### config.mk
export PLATFORM = ihp-sg13g2
export DESIGN_NAME = i2c_slave_seq
export DESIGN_NICKNAME = d
export VERILOG_FILES = /design/src/rtl/i2c_slave_seq_pkg.sv /design/src/rtl/glitch_filter.sv /design/src/rtl/i2c_slave_seq.sv
export SDC_FILE = /design/constraint.sdc
export NUM_CORES = 1
export LEC_CHECK = 0
export BUFFER_PORTS_ARGS = -buffer_cell sg13g2_buf_2
export CORE_MARGIN = 20
export CORE_UTILIZATION = 42
export DETAILED_ROUTE_END_ITERATION = 10
export PLACE_DENSITY = 0.59
export SLEW_MARGIN = 20
export SYNTH_ARGS = -nofsm -noshare
export SYNTH_HDL_FRONTEND = slang
export SYNTH_SLANG_ARGS = --single-unit
### constraint.sdc
create_clock -name clk -period 2.3 [get_ports clk]
set_clock_uncertainty 0.1 [all_clocks]
set_input_delay 0.345 -clock clk [delete_from_list [all_inputs] [get_ports clk]]
set_output_delay 0.345 -clock clk [all_outputs]
set_load 0.02 [all_outputs]
### src/rtl/i2c_slave_seq_pkg.sv
// Shared types and constants for the I2C slave bit/byte sequencer.
// Holds the FSM encoding, ACK/NACK line levels and the underrun fill byte.
package i2c_slave_seq_pkg;

  typedef enum logic [2:0] {
    IDLE     = 3'd0,
    ADDR     = 3'd1,
    ACK_OUT  = 3'd2,
    NACK_OUT = 3'd3,
    RX       = 3'd4,
    TX       = 3'd5,
    MACK     = 3'd6,
    IGNORE   = 3'd7
  } state_t;

  localparam logic       I2C_ACK  = 1'b0;
  localparam logic       I2C_NACK = 1'b1;
  localparam logic [7:0] FF_BYTE  = 8'hFF;

endpackage

### src/rtl/glitch_filter.sv
// Two-flop synchroniser plus SIZE-sample agreement window; output moves only when
// SIZE consecutive samples agree. Latency SIZE+2 clk; no backpressure.
module glitch_filter #(
  parameter int   SIZE    = 3,
  parameter logic RST_VAL = 1'b1
) (
  input  logic clk,
  input  logic rst,
  input  logic din,
  output logic dout
);

  logic [1:0]      sync;
  logic [SIZE-2:0] hist;
  logic [SIZE-1:0] win;

  assign win = {hist, sync[1]};

  always_ff @(posedge clk) begin
    if (!rst) begin
      sync <= {2{RST_VAL}};
      hist <= {(SIZE-1){RST_VAL}};
      dout <= RST_VAL;
    end else begin
      sync <= {sync[0], din};
      hist <= win[SIZE-2:0];
      if (&win)       dout <= 1'b1;
      else if (~|win) dout <= 1'b0;
    end
  end

endmodule

### src/rtl/i2c_slave_seq.sv
// I2C slave bit/byte sequencer: filtered START/STOP detection, address match, RX/TX shifting,
// open-drain SDA drive. I2C_CLK_STRETCH_EN: hold SCL low instead of sending an underrun byte.
module i2c_slave_seq
  import i2c_slave_seq_pkg::*;
#(
  parameter logic [6:0] SLAVE_ADDR  = 7'h50,
  parameter int         FILTER_SIZE = 3
) (
  input  logic       clk,
  input  logic       rst,
  input  logic       scl_in,
  input  logic       sda_in,
  output logic       sda_oe,
  output logic       scl_oe,
  output logic       start,
  output logic       stop,
  output logic       addr_hit,
  output logic       rw,
  output logic [7:0] rx_data,
  output logic       rx_valid,
  input  logic       rx_full,
  output logic       tx_req,
  input  logic [7:0] tx_data,
  input  logic       tx_valid,
  output logic       tx_underrun
);

  logic scl_h, sda_h, scl_q, sda_q;
  logic scl_r, scl_f, sda_r, sda_f, start_ev, stop_ev;

  glitch_filter #(.SIZE(FILTER_SIZE), .RST_VAL(1'b1)) u_scl_filt (
    .clk(clk), .rst(rst), .din(scl_in), .dout(scl_h));
  glitch_filter #(.SIZE(FILTER_SIZE), .RST_VAL(1'b1)) u_sda_filt (
    .clk(clk), .rst(rst), .din(sda_in), .dout(sda_h));

  assign scl_r    = scl_h & ~scl_q;
  assign scl_f    = ~scl_h & scl_q;
  assign sda_r    = sda_h & ~sda_q;
  assign sda_f    = ~sda_h & sda_q;
  assign start_ev = sda_f & scl_h;
  assign stop_ev  = sda_r & scl_h;

  state_t     state, state_d;
  logic [2:0] bit_cnt, bit_cnt_d;
  logic [6:0] shreg, shreg_d;
  logic [6:0] tx_shift, tx_shift_d;
  logic [7:0] tx_buf, tx_buf_d, rx_data_d;
  logic       ack_phase, ack_phase_d, tx_load, tx_load_d, pending, pending_d;
  logic       rw_d, sda_oe_d, do_load;
  logic       start_d, stop_d, addr_hit_d, rx_valid_d, tx_req_d, tx_underrun_d;
`ifdef I2C_CLK_STRETCH_EN
  logic       scl_oe_d, scl_rel, scl_rel_d;
`else
  logic [7:0] ld_byte;
  assign scl_oe = 1'b0;
`endif

  always_comb begin
    state_d       = state;
    bit_cnt_d     = bit_cnt;
    shreg_d       = shreg;
    tx_shift_d    = tx_shift;
    tx_buf_d      = tx_buf;
    ack_phase_d   = ack_phase;
    tx_load_d     = tx_load;
    pending_d     = pending;
    rw_d          = rw;
    sda_oe_d      = sda_oe;
    rx_data_d     = rx_data;
    start_d       = 1'b0;
    stop_d        = 1'b0;
    addr_hit_d    = 1'b0;
    rx_valid_d    = 1'b0;
    tx_req_d      = 1'b0;
    tx_underrun_d = 1'b0;
    do_load       = 1'b0;
`ifdef I2C_CLK_STRETCH_EN
    scl_oe_d      = scl_oe;
    scl_rel_d     = 1'b0;
`else
    ld_byte       = 8'h00;
`endif

    if (pending && tx_valid) begin
      tx_buf_d  = tx_data;
      pending_d = 1'b0;
    end
`ifdef I2C_CLK_STRETCH_EN
    // Late byte while stretching: put MSB on SDA now, let SCL go one clk later.
    if (scl_oe && pending && tx_valid) begin
      tx_shift_d = tx_data[6:0];
      sda_oe_d   = ~tx_data[7];
      scl_rel_d  = 1'b1;
    end
    if (scl_rel) scl_oe_d = 1'b0;
`endif

    if (start_ev) begin
      state_d   = ADDR;
      bit_cnt_d = 3'd0;
      sda_oe_d  = 1'b0;
      start_d   = 1'b1;
      tx_load_d = 1'b0;
      pending_d = 1'b0;
`ifdef I2C_CLK_STRETCH_EN
      scl_oe_d  = 1'b0;
      scl_rel_d = 1'b0;
`endif
    end else if (stop_ev) begin
      state_d   = IDLE;
      sda_oe_d  = 1'b0;
      stop_d    = 1'b1;
      tx_load_d = 1'b0;
      pending_d = 1'b0;
`ifdef I2C_CLK_STRETCH_EN
      scl_oe_d  = 1'b0;
      scl_rel_d = 1'b0;
`endif
    end else begin
      case (state)
        ADDR: if (scl_r) begin
          shreg_d   = {shreg[5:0], sda_h};
          bit_cnt_d = bit_cnt + 3'd1;
          if (bit_cnt == 3'd7) begin
            if (shreg == SLAVE_ADDR) begin
              addr_hit_d  = 1'b1;
              rw_d        = sda_h;
              state_d     = ACK_OUT;
              ack_phase_d = 1'b0;
              if (sda_h) begin
                tx_req_d  = 1'b1;
                pending_d = 1'b1;
              end
            end else begin
              state_d = IGNORE;
            end
          end
        end
        ACK_OUT, NACK_OUT: if (scl_f) begin
          if (!ack_phase) begin
            ack_phase_d = 1'b1;
            sda_oe_d    = (state == ACK_OUT) ? ~I2C_ACK : 1'b0;
          end else begin
            ack_phase_d = 1'b0;
            sda_oe_d    = 1'b0;
            bit_cnt_d   = 3'd0;
            if (state == NACK_OUT) state_d = IGNORE;
            else if (rw) begin
              state_d = TX;
              do_load = 1'b1;
            end else state_d = RX;
          end
        end
        RX: if (scl_r) begin
          shreg_d   = {shreg[5:0], sda_h};
          bit_cnt_d = bit_cnt + 3'd1;
          if (bit_cnt == 3'd7) begin
            rx_data_d   = {shreg, sda_h};
            rx_valid_d  = 1'b1;
            ack_phase_d = 1'b0;
            state_d     = rx_full ? NACK_OUT : ACK_OUT;
          end
        end
        TX: if (scl_f) begin
          if (tx_load) do_load = 1'b1;
          else if (bit_cnt == 3'd7) begin
            sda_oe_d  = 1'b0;
            bit_cnt_d = 3'd0;
            state_d   = MACK;
          end else begin
            bit_cnt_d  = bit_cnt + 3'd1;
            sda_oe_d   = ~tx_shift[6];
            tx_shift_d = {tx_shift[5:0], 1'b0};
          end
        end
        MACK: if (scl_r) begin
          if (sda_h == I2C_NACK) state_d = IGNORE;
          else begin
            state_d   = TX;
            tx_load_d = 1'b1;
            tx_req_d  = 1'b1;
            pending_d = 1'b1;
          end
        end
        IGNORE:  sda_oe_d = 1'b0;
        default: sda_oe_d = 1'b0;
      endcase

      // Byte load happens on an SCL fall, so SDA may move immediately.
      if (do_load) begin
        tx_load_d = 1'b0;
        bit_cnt_d = 3'd0;
`ifdef I2C_CLK_STRETCH_EN
        if (pending_d) scl_oe_d = 1'b1;
        else begin
          tx_shift_d = tx_buf_d[6:0];
          sda_oe_d   = ~tx_buf_d[7];
        end
`else
        ld_byte = pending_d ? FF_BYTE : tx_buf_d;
        if (pending_d) begin
          tx_underrun_d = 1'b1;
          pending_d     = 1'b0;
        end
        tx_shift_d = ld_byte[6:0];
        sda_oe_d   = ~ld_byte[7];
`endif
      end
    end
  end

  always_ff @(posedge clk) begin
    if (!rst) begin
      scl_q <= 1'b1;  sda_q <= 1'b1;
      state <= IDLE;  bit_cnt <= 3'd0;
      shreg <= 7'd0;  tx_shift <= 7'd0;  tx_buf <= 8'd0;
      ack_phase <= 1'b0;  tx_load <= 1'b0;  pending <= 1'b0;
      rw <= 1'b0;  sda_oe <= 1'b0;  rx_data <= 8'd0;
      start <= 1'b0;  stop <= 1'b0;  addr_hit <= 1'b0;
      rx_valid <= 1'b0;  tx_req <= 1'b0;  tx_underrun <= 1'b0;
`ifdef I2C_CLK_STRETCH_EN
      scl_oe <= 1'b0;  scl_rel <= 1'b0;
`endif
    end else begin
      scl_q <= scl_h;  sda_q <= sda_h;
      state <= state_d;  bit_cnt <= bit_cnt_d;
      shreg <= shreg_d;  tx_shift <= tx_shift_d;  tx_buf <= tx_buf_d;
      ack_phase <= ack_phase_d;  tx_load <= tx_load_d;  pending <= pending_d;
      rw <= rw_d;  sda_oe <= sda_oe_d;  rx_data <= rx_data_d;
      start <= start_d;  stop <= stop_d;  addr_hit <= addr_hit_d;
      rx_valid <= rx_valid_d;  tx_req <= tx_req_d;  tx_underrun <= tx_underrun_d;
`ifdef I2C_CLK_STRETCH_EN
      scl_oe <= scl_oe_d;  scl_rel <= scl_rel_d;
`endif
    end
  end

endmodule
==> impl_metrics.py, run 1 <==
metrics = {
    "critical_path": {
        "end_kind": "flop",
        "reg2reg_setup_slack_ns": 0.70,
        "timing.rr.start": "state[0]",
        "cp.required_ns": 2.40,
        "r2r.worst_path.cells": 6,
        "critPathLaunchType": "flop",
        "critPathArrivalTime_ns": 1.70,
        "cp_max_fo": 8,
        "critPathKind": "reg -> reg",
        "reg2reg_to": "state[0]",
    },
    "route": {
        "drt_iter0_markers": 175,
        "routed_wl_um": 9680,
        "metal2_length_um": 5120,
        "wl_metal4_um": 203,
        "wl_metal3_um": 4360,
        "vias_per_cell": 5.65,
        "drt-pass1-iter-count": 4,
        "vias": 2587,
        "ant_nets": 0,
        "wl_per_cell_um": 21.1,
        "drc_errors": 0,
    },
    "clock_network": {
        "cts_hold_buf": 0,
        "path_clk_slew_ns": 0.03,
        "root_buffer": "buf_4",
        "clock-sinks": 59,
        "clk_latency_ns": 0.33,
        "htreeDepth": 4,
        "post-cts-setup-buffer-count": 0,
        "cts_resized": 0,
        "cts_tree": "built",
        "cts_inserted_buffers": 17,
        "cts_max_path_buffers": 2,
    },
    "die": {
        "io-pin-count": 31,
        "core.rowCount": 29,
        "initial_core_util_pct": 44.6,
        "core_area_um2": 12700,
        "die_h_um": 156,
        "dieArea_um2": 24300,
        "die_w_um": 156,
        "nWellTaps": 0,
    },
    "finish": {
        "layout_common_cells": "dfrbpq_1 (59), tiehi (59), a21oi_1 (51)",
        "final_layout_size_suffix_gt1_share_pct": 11.8,
        "antennaDiodeCount": 0,
        "area_growth_pct": 17.5,
        "final_nets": 469,
        "final_util_pct": 52.4,
        "fin_cells": 458,
    },
    "run_status": {
        "violations": "max-fanout violations",
        "status": "finished with violations",
    },
    "min_path": {
        "hold_class": "in -> reg",
        "hold_depth": 2,
        "hold_path_end": "u_scl_filt.sync[0]",
        "hp-start": "scl_in",
    },
    "global_routing": {
        "grt_start_max_net_pins": 17,
        "antenna_found_initial": 0,
        "grt_first_pass_wirelength_um": 16100,
        "grtUsageTotal_pct": 5.92,
        "grt_pass1_vias": 2774,
        "overflow": 0,
    },
    "sta": {
        "fmax_mhz": 626,
        "tightest_slew_ns": 0.407,
        "slew_headroom_pct": 83.8,
        "rsz0062_at_grt": "no",
        "fin_crit_sh_pct": 69.4,
        "hold_violations": 0,
        "fin_crit_ns": 1.60,
        "drv_fanout": 1,
        "setup_tns_ns": 0,
        "maxSlewViolCount": 0,
        "setup_viol_count_final": 0,
    },
    "power_and_ir_drop": {
        "power.total_w": 0.00224,
        "leakagePower_nw": 402,
        "p_sw_share_pct": 14.9,
        "p_comb_share_pct": 1.8,
        "p_sw_w": 0.000334,
        "peakVddDrop_mv": 7.02,
        "sequentialPowerShare_pct": 61.0,
        "p_int_w": 0.00191,
        "pwr-share-clk_pct": 37.2,
        "power_density_nw_per_um2": 338,
    },
    "logic_synthesis": {
        "ys_ff_latch": 59,
        "synth_area_um2": 5650,
        "ys_types": 38,
        "synth_ff_type": "dfrbpq_1",
        "yosys_warnings": 1,
        "synthCells": 347,
        "yosysSeqAreaShare_pct": 51.1,
        "avgSynthCellArea_um2": 16.3,
    },
    "run": {
        "drv_cap": 0,
    },
    "place": {
        "gp_congestion": 0.480,
        "placedCellCount": 436,
        "dp_hpwl_um": 7350,
        "portBuffers": 29,
    },
}
metal layers:
| metal | up-vias | GRT usage [%] | part of all wire (%) |
|---|---|---|---|
| Metal2 | 1153 | 14.5 | 53 |
| Metal5 | - | 0 | 0 |
| Metal1 | 1399 | - | - |
| Metal3 | 35 | 9.71 | 45 |
| Metal4 | 0 | 0 | 2.1 |
area by class of cell:
class / count / area [um2]
Fill cell: 752 / 6040
Multi-Input combinational cell: 249 / 2370
Timing Repair Buffer: 56 / 459
Tie cell: 60 / 435
Inverter: 12 / 65.3
Sequential cell: 59 / 2890
Clock buffer: 17 / 392
Clock inverter: 5 / 27.2
per-stage QoR:
stage          instance area (um2)  hold WS (ns)  setup slack (ns)
6_report                      6640        0.0711             0.704
5_1_grt                       6640        0.0513             0.575
4_1_cts                       6640        0.0580             0.734
2_1_floorplan                 6070         0.153              1.11
3_5_place_dp                  6220         0.157             0.752
3_3_place_gp                  6220         0.156             0.787
sequential cells by signal, summed over array words and instances, names as in the netlist, 2 cells and up:
signal,count
rx_data,8
state,3
u_sda_filt.sync,2
tx_buf,8
u_scl_filt.hist,2
u_sda_filt.hist,2
shreg,7
tx_shift,7
u_scl_filt.sync,2
bit_cnt,3
logic make-up (layout without fill, tap and decap cells):
kind of cell	count (synthesis)	in the layout	share of synthesized area, %
buf+inv	37	90	6.68
simple gates	148	148	24.2
flops	59	59	51.1
mux	4	4	1.28
compound gates	95	95	16.0
xor+xnor	2	2	0.513
other cells	2	60	0.257
how the worst max path moves through the flow:
| stage | from | to | slack [ns] | depth (start not counted) |
|---|---|---|---|---|
| after floorplan | scl_q | tx_shift[6] | 1.11 | 7 |
| after global placement | rst | tx_load | 0.79 | 6 |
| after detailed placement | state[0] | state[0] | 0.75 | 6 |
| after CTS | state[0] | rw | 0.73 | 7 |
| after global routing | state[0] | rw | 0.57 | 7 |
| final | state[0] | state[0] | 0.70 | 6 |
synthesized netlist by cell type, drive strengths merged, types with 10 or more instances:
cell / instances / area, um2
buf: 25 / 312
nand3: 21 / 191
nor2: 14 / 105
nor2b: 10 / 94.3
nand3b: 10 / 127
inv: 12 / 65.3
a21oi: 52 / 477
o21ai: 33 / 299
dfrbpq: 59 / 2890
nand2b: 25 / 232
or2: 11 / 102
nand2: 34 / 250
power groups by stage:
stage          logic (W)  registers (W)  clock network (W)
5_1_grt        0.0000472        0.00137           0.000902
6_report       0.0000404        0.00137           0.000835
2_1_floorplan  0.0000248        0.00138                  0
3_5_place_dp   0.0000392        0.00138                  0
4_1_cts        0.0000394        0.00137           0.000856
3_3_place_gp   0.0000392        0.00138                  0
worst max-delay path, cell delays in order, from the launching register on:
cell and delay, ns:
dfrbpq_1 0.19, buf_1 0.16, buf_1 0.21, nor2_1 0.11, a221oi_1 0.39, or4_1 0.21, nand4_1 0.09
Note: power is estimated with default switching activity, not from simulation.
==> run 2, diff against run 1 <==
==> constraint.sdc (replaced) <==
create_clock -name clk -period 1.6 [get_ports clk]
set_clock_uncertainty 0.1 [all_clocks]
set_input_delay 0.24 -clock clk [delete_from_list [all_inputs] [get_ports clk]]
set_output_delay 0.24 -clock clk [all_outputs]
set_load 0.02 [all_outputs]
==> run 2 against run 1 <==
  * The run still ends with max-fanout violations unresolved
  * Via count grew 2.0%
  * Cell count grew 3.9%
  * Register-to-register slack lost 0.53 ns
  * Wire length grew 1.4%
  * Clock-buffer cell count is the same
  * Die area is the same
  * Setup slack lost 0.53 ns
  * Combinational power grew 80%
  * Sequential share of layout area shrank 1.6 points
  * Maximum frequency grew 12%
  * Sequential power grew 44%
  * Largest cell class unchanged
==> impl_metrics.py, run 2 (synthesis results as in run 1) <==
metrics = {
    "power_and_ir_drop": {
        "peakVddDrop_mv": 6.50,
        "leakagePower_nw": 390,
        "power_density_nw_per_um2": 468,
        "power.total_w": 0.00322,
    },
    "clock_network": {
        "cts_inserted_buffers": 17,
        "cts_resized": 0,
        "cts_tree": "built",
        "clk_latency_ns": 0.33,
        "root_buffer": "buf_4",
        "cts_max_path_buffers": 2,
        "htreeDepth": 4,
        "clock-sinks": 59,
        "path_clk_slew_ns": 0.03,
        "post-cts-setup-buffer-count": 0,
    },
    "critical_path": {
        "cp.required_ns": 1.71,
        "critPathArrivalTime_ns": 1.54,
        "path_cells": "buf_1, nand3b_1, and2_1, a221oi_1, mux2_1, nor2b_1",
        "worst_path_max_delay_cell": "a221oi_1",
        "reg2reg_setup_slack_ns": 0.17,
        "critPathLaunchType": "flop",
        "cp_max_fo": 6,
        "critPathMaxStageDelay_ns": 0.26,
        "end_kind": "flop",
        "critPathKind": "reg -> reg",
    },
    "sta": {
        "holdWs_ns": 0.0141,
        "fin_crit_sh_pct": 89.3,
        "maxSlewViolCount": 0,
        "slew_headroom_pct": 84.2,
        "setup_viol_count_final": 0,
        "setup_tns_ns": 0,
        "drv_fanout": 1,
        "rsz0062_at_grt": "no",
        "hold_violations": 0,
        "tightest_slew_ns": 0.397,
        "fin_crit_ns": 1.43,
        "fmax_mhz": 700,
    },
    "global_routing": {
        "grt_first_pass_wirelength_um": 16200,
        "grt_pass1_vias": 2676,
        "antenna_found_initial": 0,
        "grt_start_max_net_pins": 17,
        "overflow": 0,
        "grtUsageTotal_pct": 5.92,
    },
    "finish": {
        "final_layout_size_suffix_gt1_share_pct": 12.0,
        "top_regs": "rx_data: 8 flops, tx_buf: 8 flops",
        "layout_common_cells": "dfrbpq_1 (59), tiehi (59), a21oi_1 (51)",
        "area_growth_pct": 21.8,
        "final_nets": 487,
        "final_util_pct": 54.3,
        "antennaDiodeCount": 0,
    },
    "route": {
        "wl_metal3_um": 4460,
        "wl_metal4_um": 205,
        "metal2_length_um": 5110,
        "wl_per_cell_um": 20.6,
        "ant_nets": 0,
        "vias": 2639,
        "drt-pass1-iter-count": 4,
        "drt_iter0_markers": 122,
        "drc_errors": 0,
        "vias_per_cell": 5.54,
        "routed_wl_um": 9820,
    },
    "die": {
        "nWellTaps": 0,
        "io-pin-count": 31,
        "initial_core_util_pct": 44.6,
        "dieArea_um2": 24300,
        "die_h_um": 156,
        "core.rowCount": 29,
        "core_area_um2": 12700,
        "die_w_um": 156,
    },
    "place": {
        "portBuffers": 29,
        "gp_congestion": 0.481,
        "dp_hpwl_um": 7510,
    },
    "run": {
        "drv_cap": 0,
    },
    "run_status": {
        "violations": "max-fanout violations",
        "status": "finished with violations",
    },
    "min_path": {
        "hold_class": "in -> reg",
    },
}
==> run 2: layout make-up <==
| class | count | area, um2 |
|---|---|---|
| Fill cell | 747 | 5790 |
| Sequential cell | 59 | 2890 |
| Multi-Input combinational cell | 249 | 2370 |
| Timing Repair Buffer | 74 | 706 |
| Tie cell | 60 | 435 |
| Clock buffer | 17 | 392 |
| Inverter | 12 | 65.3 |
| Clock inverter | 5 | 27.2 |
==> run 2: repair_timing <==
| item | CTS | global route |
|---|---|---|
| endpoints found under the hold margin | 8 | 2 |
| endpoints found under the setup margin | 0 | 0 |
| hold buffers | 8 | 2 |
==> run 2: final timing paths <==
path,start,cells after the start,to
worst max-delay path,state[2],6,bit_cnt[0]
worst min-delay path,tx_data[4],3,tx_buf[4]
worst max register to register,state[2],6,bit_cnt[0]
worst min register to register,u_scl_filt.sync[0],1,u_scl_filt.sync[1]
==> run 2: per-stage QoR <==
step | std cells | worst slack, ns | cell area, um2
2_1_floorplan | 405 | 0.406 | 6070
4_1_cts | 474 | 0.174 | 6850
6_report | 476 | 0.171 | 6890
3_3_place_gp | 444 | 0.188 | 6310
5_1_grt | 476 | 0.0574 | 6890
3_5_place_dp | 444 | 0.191 | 6310
==> run 2: critical path, delay by kind of cell, from the launching register on <==
| kind | cells | cell delay [ns] |
|---|---|---|
| flops | 1 | 0.22 |
| compound gates | 1 | 0.26 |
| simple gates | 3 | 0.36 |
| mux | 1 | 0.22 |
| buf+inv | 1 | 0.15 |
==> run 2: metal layers <==
metal   global-route usage (%)  part of all wire [%]  vias to the layer above
Metal5                       0                  0.44                        -
Metal1                       -                     -                     1433
Metal3                    9.71                    45                       44
Metal2                    14.5                    52                     1158
Metal4                       0                   2.1                        4
==> run 2: power breakdown <==
group          internal, W  switching, W   total, W
registers          0.00197    0.00000170    0.00197
clock network     0.000761      0.000422    0.00118
logic            0.0000302     0.0000424  0.0000727
total              0.00276      0.000466    0.00322
==> run 3, diff against run 2 <==
--- a/config.mk
+++ b/config.mk
@@ -6,7 +6,6 @@
 export NUM_CORES = 1
 export LEC_CHECK = 0
 export BUFFER_PORTS_ARGS = -buffer_cell sg13g2_buf_2
-export CORE_MARGIN = 20
 export CORE_UTILIZATION = 42
 export DETAILED_ROUTE_END_ITERATION = 10
 export PLACE_DENSITY = 0.59
==> constraint.sdc (replaced) <==
create_clock -name clk -period 1.6 [get_ports clk]
set_clock_uncertainty 0.1 [all_clocks]
set_input_delay 0.16 -clock clk [delete_from_list [all_inputs] [get_ports clk]]
set_output_delay 0.16 -clock clk [all_outputs]
set_load 0.02 [all_outputs]
==> run 3 against run 2 <==
  * The run still ends with max-fanout violations unresolved
  * Clock-buffer cell count did not move
  * Die area is 6.3% lower
  * Sequential power hardly changed
  * Highest routed layer is now Metal4
  * Largest power group unchanged
  * Critical endpoint is now tx_underrun
  * Design area increased by 1.0%
  * Core utilization down 1.3 points
  * Via count increased by 2.7%
  * Wire length increased by 0.46%
  * Cell count grew 1.1%
==> impl_metrics.py, run 3 (synthesis results as in run 1) <==
metrics = {
    "sta": {
        "fin_crit_sh_pct": 88.0,
        "fmax_mhz": 710,
        "holdWs_ns": 0.0472,
        "setup_tns_ns": 0,
        "maxSlewViolCount": 0,
        "drv_fanout": 1,
        "rsz0062_at_grt": "no",
        "setup_ws_ns": 0.192,
        "setup_viol_count_final": 0,
        "slew_headroom_pct": 84.8,
        "tightest_slew_ns": 0.382,
        "hold_violations": 0,
        "fin_crit_ns": 1.41,
    },
    "critical_path": {
        "worst-path-buf-inv": 3,
        "worst_path_max_delay_cell": "nor4_1",
        "r2r.worst_path.cells": 7,
        "path_cells": "buf_1, buf_1, inv_1, nor4_1, nand3b_1, and2_1, a221oi_1",
        "cpMostUsedCell": "buf_1",
        "critPathArrivalTime_ns": 1.49,
        "cp.required_ns": 1.68,
        "path_delay_family": "simple AND/OR/NAND/NOR gates",
        "critPathKind": "reg -> reg",
        "reg2reg_to": "tx_underrun",
        "critPathLaunchType": "flop",
        "critPathMaxStageDelay_ns": 0.22,
        "end_kind": "flop",
        "cp_max_fo": 7,
        "timing.rr.start": "state[0]",
        "reg2reg_setup_slack_ns": 0.19,
    },
    "global_routing": {
        "antenna_found_initial": 0,
        "overflow": 0,
        "grt_pass1_vias": 2716,
        "grt_start_max_net_pins": 17,
        "grtUsageTotal_pct": 6.47,
        "grt_first_pass_wirelength_um": 16400,
    },
    "die": {
        "nWellTaps": 0,
        "core_area_um2": 13100,
        "dieArea_um2": 22800,
        "io-pin-count": 31,
        "core.rowCount": 30,
        "die_w_um": 151,
        "initial_core_util_pct": 43.1,
        "die_h_um": 151,
    },
    "place": {
        "place_area_um2": 6310,
        "portBuffers": 29,
        "pre_cts_slack_ns": 0.213,
        "gp_congestion": 0.457,
        "dp_hpwl_um": 7370,
    },
    "power_and_ir_drop": {
        "p_sw_w": 0.000472,
        "pwr-share-clk_pct": 36.8,
        "p_sw_share_pct": 14.6,
        "leakagePower_nw": 420,
        "p_comb_share_pct": 2.3,
        "p_int_w": 0.00276,
        "sequentialPowerShare_pct": 60.9,
        "peakVddDrop_mv": 8.20,
        "power_density_nw_per_um2": 464,
    },
    "finish": {
        "stdcell_area_um2": 6960,
        "final_layout_size_suffix_gt1_share_pct": 12.1,
        "final_util_pct": 53.0,
        "area_growth_pct": 23.0,
        "top_regs": "rx_data: 8 flops, tx_buf: 8 flops",
        "antennaDiodeCount": 0,
        "final_nets": 492,
        "layout_common_cells": "dfrbpq_1 (59), tiehi (59), a21oi_1 (51)",
    },
    "route": {
        "vias": 2709,
        "vias_per_cell": 5.63,
        "routed_wl_um": 9860,
        "wl_metal4_um": 303,
        "drc_errors": 0,
        "ant_nets": 0,
        "drt_iter0_markers": 160,
        "drt-pass1-iter-count": 4,
        "wl_per_cell_um": 20.5,
        "wl_metal3_um": 4260,
        "metal2_length_um": 5300,
    },
    "clock_network": {
        "clk_latency_ns": 0.33,
        "clock-sinks": 59,
        "htreeDepth": 4,
        "cts_tree": "built",
        "cts_max_path_buffers": 2,
        "cts_inserted_buffers": 17,
        "path_clk_slew_ns": 0.03,
        "post-cts-setup-buffer-count": 0,
        "root_buffer": "buf_4",
    },
    "run_status": {
        "violations": "max-fanout violations",
        "status": "finished with violations",
    },
    "min_path": {
        "hp-start": "tx_valid",
        "hold_depth": 4,
        "hold_path_end": "tx_buf[7]",
        "hold_class": "in -> reg",
    },
    "run": {
        "drv_cap": 0,
    },
}
run 3: changes by cell type in the layout (fill, tap and decap cells not counted), sizes merged:
cell | previous run | this run
buf | 81 | 82
dlygate4sd3 | 10 | 14
run 3: power by group through the flow:
stage / clock, W / sequential (W) / combinational, W
after global placement: 0 / 0.00199 / 0.0000563
after detailed placement: 0 / 0.00199 / 0.0000561
after global routing: 0.00130 / 0.00197 / 0.0000842
after floorplan: 0 / 0.00199 / 0.0000356
after CTS: 0.00122 / 0.00197 / 0.0000723
final: 0.00119 / 0.00197 / 0.0000750
run 3: repair_timing:
action                                 CTS  global route
hold buffers                            14             0
endpoints found under the hold margin   11             0
gates resized for setup                  0             0
run 3: stage by stage:
stage / instances / total power [W]
floorplan: 405 / 0.00202
global placement: 445 / 0.00204
detailed placement: 445 / 0.00204
CTS: 481 / 0.00326
global route: 481 / 0.00335
finish: 481 / 0.00323
run 3: tightest hold or removal path, stage by stage:
cell     delay [ns]
buf_2          0.10
nand2_1        0.07
nand2_1        0.04
a21oi_1        0.06
run 3: cell type report:
| class | count | area, um2 |
|---|---|---|
| Multi-Input combinational cell | 249 | 2370 |
| Timing Repair Buffer | 79 | 775 |
| Clock buffer | 17 | 392 |
| Fill cell | 744 | 6160 |
| Tie cell | 60 | 435 |
| Inverter | 12 | 65.3 |
| Sequential cell | 59 | 2890 |
| Clock inverter | 5 | 27.2 |
run 3: worst max path at each step:
| stage | from | end | slack (ns) | depth (start not counted) |
|---|---|---|---|---|
| final | state[0] | tx_underrun | 0.19 | 7 |
| after global routing | u_scl_filt.dout | tx_shift[1] | 0.07 | 6 |
| after CTS | state[0] | tx_underrun | 0.20 | 7 |
| after detailed placement | state[0] | tx_underrun | 0.21 | 7 |
| after global placement | state[0] | tx_underrun | 0.18 | 7 |
| after floorplan | scl_q | tx_shift[6] | 0.41 | 7 |
run 3: routing by layer:
| layer | track usage, % | up-vias | part of all wire (%) |
|---|---|---|---|
| Metal1 | - | 1447 | - |
| Metal2 | 16.6 | 1205 | 54 |
| Metal4 | 0 | 0 | 3.1 |
| Metal3 | 10.0 | 57 | 43 |
| Metal5 | 0 | - | 0 |
